$ cat src/rtl/cell_exerciser_pkg.sv
// Shared types and constants for the standard-cell exerciser.
package cell_exerciser_pkg;

  typedef enum logic [2:0] {
    IDLE   = 3'd0,
    DRIVE  = 3'd1,
    WAIT   = 3'd2,
    SAMPLE = 3'd3,
    DONE   = 3'd4
  } state_e;

  localparam logic [7:0] ERR_MAX = 8'd255;

  // Number of input vectors for an n-input cell.
  function automatic int unsigned vec_count(input int unsigned n);
    return 32'd1 << n;
  endfunction

endpackage

$ cat src/rtl/cell_exerciser_resp_sync.sv
// Two-flop synchroniser for the cell response.
module resp_sync (
  input  logic clk,
  input  logic rst_n,
  input  logic d,
  output logic q
);

  logic meta_q;

  always_ff @(posedge clk or negedge rst_n) begin
    if (!rst_n) begin
      meta_q <= 1'b0;
      q      <= 1'b0;
    end else begin
      meta_q <= d;
      q      <= meta_q;
    end
  end

endmodule

$ cat src/rtl/cell_exerciser.sv
// Sweeps every input vector of a combinational cell and checks its output
// against TRUTH. Define CELL_EXERCISER_RESP_SYNC_EN to synchronise resp.
module cell_exerciser
  import cell_exerciser_pkg::*;
#(
  parameter int unsigned                N_IN   = 2,
  parameter logic [vec_count(N_IN)-1:0] TRUTH  = 4'b0001,
  parameter int unsigned                SETTLE = 3
) (
  input  logic            clk,
  input  logic            rst_n,
  input  logic            start,
  output logic [N_IN-1:0] stim,
  input  logic            resp,
  output logic            busy,
  output logic            done,
  output logic            pass,
  output logic [7:0]      err_count,
  output logic [N_IN-1:0] first_fail
);

  localparam int unsigned VEC_CNT = vec_count(N_IN);
  localparam logic [N_IN-1:0] VEC_MAX = N_IN'(VEC_CNT - 1);
`ifdef CELL_EXERCISER_RESP_SYNC_EN
  localparam int unsigned WAIT_CYC = SETTLE + 2;
`else
  localparam int unsigned WAIT_CYC = SETTLE;
`endif
  localparam int unsigned CNT_W    = 5;
  localparam int unsigned CNT_LOAD = (WAIT_CYC == 0) ? 0 : WAIT_CYC - 1;

  logic resp_s;

`ifdef CELL_EXERCISER_RESP_SYNC_EN
  resp_sync u_resp_sync (
    .clk   (clk),
    .rst_n (rst_n),
    .d     (resp),
    .q     (resp_s)
  );
`else
  assign resp_s = resp;
`endif

  state_e            state_q, state_d;
  logic [N_IN-1:0]   vec_q, vec_d;
  logic [CNT_W-1:0]  cnt_q, cnt_d;
  logic [N_IN-1:0]   stim_q, stim_d;
  logic              busy_q, busy_d;
  logic              done_q, done_d;
  logic              pass_q, pass_d;
  logic [7:0]        err_q, err_d;
  logic [N_IN-1:0]   ff_q, ff_d;
  logic              mismatch;

  always_ff @(posedge clk or negedge rst_n) begin
    if (!rst_n) begin
      state_q <= IDLE;
      vec_q   <= '0;
      cnt_q   <= '0;
      stim_q  <= '0;
      busy_q  <= 1'b0;
      done_q  <= 1'b0;
      pass_q  <= 1'b0;
      err_q   <= '0;
      ff_q    <= '0;
    end else begin
      state_q <= state_d;
      vec_q   <= vec_d;
      cnt_q   <= cnt_d;
      stim_q  <= stim_d;
      busy_q  <= busy_d;
      done_q  <= done_d;
      pass_q  <= pass_d;
      err_q   <= err_d;
      ff_q    <= ff_d;
    end
  end

  // Sweep sequencing; done follows the DONE state by one edge, alongside pass.
  always_comb begin
    state_d  = state_q;
    vec_d    = vec_q;
    cnt_d    = cnt_q;
    stim_d   = stim_q;
    pass_d   = pass_q;
    err_d    = err_q;
    ff_d     = ff_q;
    mismatch = 1'b0;

    unique case (state_q)
      IDLE: begin
        if (start) begin
          err_d   = '0;
          ff_d    = '0;
          pass_d  = 1'b0;
          vec_d   = '0;
          state_d = DRIVE;
        end
      end
      DRIVE: begin
        stim_d  = vec_q;
        cnt_d   = CNT_W'(CNT_LOAD);
        state_d = (WAIT_CYC == 0) ? SAMPLE : WAIT;
      end
      WAIT: begin
        if (cnt_q == '0) state_d = SAMPLE;
        else             cnt_d   = cnt_q - CNT_W'(1);
      end
      SAMPLE: begin
        mismatch = (resp_s != TRUTH[vec_q]);
        if (mismatch) begin
          if (err_q == '0)     ff_d  = vec_q;
          if (err_q != ERR_MAX) err_d = err_q + 8'd1;
        end
        if (vec_q == VEC_MAX) begin
          state_d = DONE;
        end else begin
          vec_d   = vec_q + N_IN'(1);
          state_d = DRIVE;
        end
      end
      DONE: begin
        pass_d  = (err_q == '0);
        state_d = IDLE;
      end
      default: state_d = IDLE;
    endcase

    busy_d = (state_d != IDLE);
    done_d = (state_q == DONE);
  end

  assign stim       = stim_q;
  assign busy       = busy_q;
  assign done       = done_q;
  assign pass       = pass_q;
  assign err_count  = err_q;
  assign first_fail = ff_q;

endmodule

$ cat config.mk
export PLATFORM = ihp-sg13g2
export DESIGN_NAME = cell_exerciser
export DESIGN_NICKNAME = d
export VERILOG_FILES = /design/src/rtl/cell_exerciser_pkg.sv /design/src/rtl/cell_exerciser_resp_sync.sv /design/src/rtl/cell_exerciser.sv
export SDC_FILE = /design/constraint.sdc
export NUM_CORES = 1
export LEC_CHECK = 0
export ABC_AREA = 1
export BUFFER_PORTS_ARGS = -buffer_cell sg13g2_buf_2
export CORE_UTILIZATION = 30
export CTS_BUF_LIST = sg13g2_buf_8
export DETAILED_ROUTE_END_ITERATION = 12
export SETUP_SLACK_MARGIN = 0.2
export SYNTH_ARGS = -nofsm -noshare
export SYNTH_HDL_FRONTEND = slang
export SYNTH_HIERARCHICAL = 1
export SYNTH_SLANG_ARGS = --single-unit
$ cat constraint.sdc
create_clock -name clk -period 1.4 [get_ports clk]
set_input_delay 0.21 -clock clk [delete_from_list [all_inputs] [get_ports clk]]
set_output_delay 0.21 -clock clk [all_outputs]
set_load 0.05 [all_outputs]
==> results of run 1 <==
## layer usage
layer	vias to the layer above	share of wire	GRT usage
Metal1	558	-	-
Metal2	436	0.56	0.0934
Metal3	6	0.42	0.0533
Metal4	0	0.012	0
Metal5	-	0	0
## placed cells by master (no fill, tap or decap), drive strengths merged
cell / n
buf: 33
nand2: 30
dfrbpq: 25
nor2: 21
inv: 19
nand3: 15
o21ai: 10
nor3: 9
nand2b: 7
a21oi: 6
nand4: 2
nand3b: 1
or3: 1
## worst max-delay path, delay by kind of cell, from the launching register on
kind / cells / cell delay (ps)
compound gates: 1 / 110
simple gates: 4 / 590
buf+inv: 1 / 60
flops: 1 / 180
## metrics by stage
step                hold WS [ps]   util  std cells  power (µW)
floorplan                    267      -        144        1760
global route                 272  0.362        179        2530
detailed placement           285  0.337        167        1940
global placement             279  0.337        167        1930
finish                       272  0.362        179        2400
CTS                          267  0.356        175        2390
## worst min-delay path by stage
stage                     endpoint
after floorplan           cnt_q[3]
after global placement    cnt_q[4]
after detailed placement  cnt_q[3]
after CTS                 cnt_q[0]
after global routing          busy
final                         busy
## repair_timing
action	CTS	global route
resized for setup	0	2
hold buffers	0	0
setup endpoints to repair	0	11
setup buffers	0	4
## sequential cells by signal, indices dropped and copies added (netlist names)
signal      cells
first_fail      2
state_q         3
err_count       8
stim            2
pass            1
busy            1
cnt_q           5
vec_q           2
done            1
## kinds of logic after synthesis
logic type / count (synthesis) / share of synthesized area
AND/OR/NAND/NOR: 86 / 0.327
flip-flops: 25 / 0.560
buffers and inverters: 17 / 0.0465
AO/OA/AOI/OAI: 16 / 0.0664
## cell usage after synthesis
library cell	n
nand4_1	2
nand2b_1	6
or3_1	1
nand3b_1	1
dfrbpq_1	25
o21ai_1	10
nor3_2	1
nand2_1	29
nand3_1	15
nand2b_2	1
buf_4	1
a21oi_1	6
nor2_1	21
inv_1	16
nand2_2	1
nor3_1	8
## area by class of cell
class | count | share of cell area
sequential | 25 | 0.481
multi-input combinational | 102 | 0.339
timing repair buffer | 28 | 0.0929
clock buffer | 5 | 0.0461
inverter | 16 | 0.0348
clock inverter | 3 | 0.00638
## power by group through the flow
stage          registers (µW)  clock network, µW  logic, µW
6_report                 1300                443        649
5_1_grt                  1330                481        725
4_1_cts                  1300                454        631
3_5_place_dp             1310                  0        628
3_3_place_gp             1310                  0        623
2_1_floorplan            1430                  0        334
==> results.cfg, run 1 <==
[global_route]
grtUsageTotal = 0.0355
gr-total-overflow = 0
grt_start_max_net_pins = 9
antenna_found_initial = 0
grt_pass1_wl_um = 5540
grt_pass1_vias = 1001

[sta]
tns_ps = 0
slew-limit-headroom = 0.913
rsz0062_at_grt = no
drv_slew = 0
fanout_violations = 0
clock_skew_ps = 3.40
setup_viol = 0
clock.fmax_ghz = 0.934
finalWorstSetupSlack_ps = 329
hold_violations = 0
final.min_clock_period_ps = 1070
fin_crit_sh = 0.765
tightest_slew_ps = 218

[worst_setup_path]
r2r_start = state_q[0]
slowest_delay_ps = 180
crit_chain = inv_1, nand3b_1, nor2_1, nand2b_2, nand2_1, o21ai_1
arrival_ps = 1090
critPathRequiredTime_ps = 1420
critical_path_class = register to register
startpoint = state_q[0]
r2r_cells = 6
cp-start-kind = register
reg2reg_slack_ps = 330
critPathMaxFanout = 7
cp-end-kind = register
cp-endpoint = first_fail[1]
worstReg2RegEnd = first_fail[1]
crit_path_top_delay_cell = dfrbpq_1

[routing]
wl_um = 3500
vias = 1000
firstDrtPassIters = 4
wl_per_cell_um = 19.6
post_drt_via_cell_ratio = 5.59
wl_metal4_um = 43
drc = 0
metal2_length_um = 1980
drtIter0Drc = 25
antenna_left = 0
wl_metal3_um = 1480

[synth]
netlist_area_um2 = 2190
synth_cell_type_count = 16
yosysTopAreaCell = dfrbpq_1
syn_inst = 144
ys_top_cells_by_area = dfrbpq_1 56%, nand2_1 9.6%, nor2_1 7.0%
ys_seq_area_frac = 0.560
ys_warn_count = 3
synth_seq_cells = 25
synth_top_area_share = 0.560
syn_avg_cell_area_um2 = 15.2
synth_nets = 148

[floorplan]
std_cell_rows = 22
die_width_um = 120
start_util = 0.309
pin_count = 19
dieArea_um2 = 14500
nWellTaps = 0
core-area_um2 = 7070
fp.dieH_um = 120

[power]
p_leak_uw = 0.289
ir_drop_v = 0.00742
combPwrFrac = 0.271
seqPwrFrac = 0.544
power.switching_uw = 693
clockPowerShare = 0.185
p_sw_frac = 0.289
p_per_area_nw_per_um2 = 937
internal_power_uw = 1700

[place]
gp_congestion = 0.447
detailedPlacementHpwl_um = 2720
place_ws_ps = 253
port_buffers = 18
placed_area_um2 = 2380

[clock_network]
cts_tree = built
cts.path.max_buffers = 2
numCtsBuffers = 5
clock_latency_ps = 140
htreeDepth = 2
clk_pin_slew_worst_paths_ps = 30
cts_sinks = 25
cts-root-buf = buf_8

[layout]
area_growth_pct = 17.0
nNetsFinal = 182
fillCellCount = 470
fin_area_um2 = 2560
regArea_um2 = 1230
multi_input_area_um2 = 867
drive_above_1_share = 0.179
diodes = 0

[outcome]
status = completed

[worst_hold_path]
min_path_type = input pin to asynchronous set/reset pin

[job]
maxCapViolations = 0
(Power assumes the default switching activity.)
==> run 2, diff against run 1 <==
Clock period 1.4 ns to 0.9 ns, I/O delays scaled along.
==> results.cfg, run 2 (synthesized netlist as in run 1, its figures left out) <==
[outcome]
status = complete, but fails checks
failed_checks = negative setup slack

[sta]
worst_hold_slack_ps = 229
slew-limit-headroom = 0.909
setup_viol = 17
hold_violations = 0
tns_ps = -934
finalWorstSetupSlack_ps = -94.5
drv_slew = 0
rsz0062_at_grt = yes
clock_skew_ps = 3.50
tightest_slew_ps = 229
fin_crit_sh = 1.11
fanout_violations = 0
final.min_clock_period_ps = 995
clock.fmax_ghz = 1.01

[worst_setup_path]
r2r_start = state_q[2]
crit_path_top_delay_cell = dfrbpq_2
slowest_delay_ps = 180
cp-endpoint = err_count[6]
r2r_cells = 9
path_depth = 9
path_buf_inv = 3
reg2reg_slack_ps = -90
critPathRequiredTime_ps = 930
crit_chain = inv_2, nand3_1, buf_4, inv_4, nand3_1, nand2b_2, nand2_2, nand2_1, nand2_1
worstReg2RegEnd = err_count[6]
critical_path_class = register to register
crit_family = simple AND/OR/NAND/NOR gates
cp-end-kind = register
arrival_ps = 1020
startpoint = state_q[2]
cp-start-kind = register
critPathMaxFanout = 7

[power]
p_per_area_nw_per_um2 = 1380
p_leak_uw = 0.264
ir_drop_v = 0.0108

[place]
gp_congestion = 0.467
detailedPlacementHpwl_um = 3110
port_buffers = 18

[floorplan]
dieArea_um2 = 14500
start_util = 0.309
pin_count = 19
fp.dieH_um = 120
core-area_um2 = 7070
die_width_um = 120
nWellTaps = 0
std_cell_rows = 22

[routing]
antenna_left = 0
firstDrtPassIters = 4
drtIter0Drc = 42
wl_per_cell_um = 18.8
post_drt_via_cell_ratio = 5.26
drc = 0
vias = 1173
wl_um = 4200

[job]
maxCapViolations = 0

[clock_network]
cts_tree = built
clk_pin_slew_worst_paths_ps = 30
cts.path.max_buffers = 2
htreeDepth = 2
cts_sinks = 25
cts-root-buf = buf_8
numCtsBuffers = 5
clock_latency_ps = 140

[layout]
layout_common_cells = 37 x buf_1, 25 x buf_2, 17 x nand2_1, 15 x nand3_1, 15 x dfrbpq_1
fillCellCount = 438
regArea_um2 = 1240
final_common_cell = buf_1
final_core_util = 0.449
diodes = 0
multi_input_area_um2 = 969
drive_above_1_share = 0.377
nNetsFinal = 226
largest_reg_flops = 8
area_growth_pct = 45.0

[worst_hold_path]
min_path_type = input pin to asynchronous set/reset pin

[global_route]
antenna_found_initial = 0
top_usage_layer = Metal2
grt_pass1_wl_um = 6620
grt_pass1_vias = 1178
gr-usage-metal3 = 0.0614
grtUsageTotal = 0.0406
grt_start_max_net_pins = 9
grt_util_metal2 = 0.105
metal4_usage = 0.00132
gr-total-overflow = 0
## run 2: stage by stage
stage	setup slack (ps)	instance area, µm²	total power, µW	cells
2_1_floorplan	-232	2260	2830	144
3_3_place_gp	-93.4	2690	3270	198
3_5_place_dp	-120	2690	3290	198
4_1_cts	-71.0	3100	4320	221
5_1_grt	-163	3170	4630	223
6_report	-94.5	3170	4380	223
## run 2: timing repair
item | in CTS | in global routing
cloned | 0 | 0
setup buffers | 15 | 2
endpoints found under the setup margin | 29 | 26
pin swaps | 14 | 11
hold endpoints to repair | 0 | 0
gates resized for setup | 40 | 9
hold buffers | 0 | 0
## run 2: how the worst min path moves through the flow
stage	to	cells after the start	slack [ps]	startpoint
2_1_floorplan	busy	0	230	rst_n
3_3_place_gp	cnt_q[3]	2	280	cnt_q[3]
3_5_place_dp	cnt_q[3]	2	290	cnt_q[3]
4_1_cts	err_count[3]	1	230	rst_n
5_1_grt	err_count[3]	1	240	rst_n
6_report	err_count[7]	1	230	rst_n
## run 2: power by group
part	internal, µW	switching, µW
sequential	1900	94.0
clock	420	265
combinational	750	950
## run 2: per-layer routing
layer	vias to the layer above	wire, µm
Metal4	0	114
Metal5	-	0
Metal2	505	2400
Metal3	20	1690
Metal1	648	-
## run 2: layout make-up
type | instances | share of cell area
clock buffer | 5 | 0.0372
clock inverter | 3 | 0.00515
inverter | 16 | 0.0349
multi-input combinational | 102 | 0.306
sequential | 25 | 0.392
timing repair buffer | 72 | 0.225
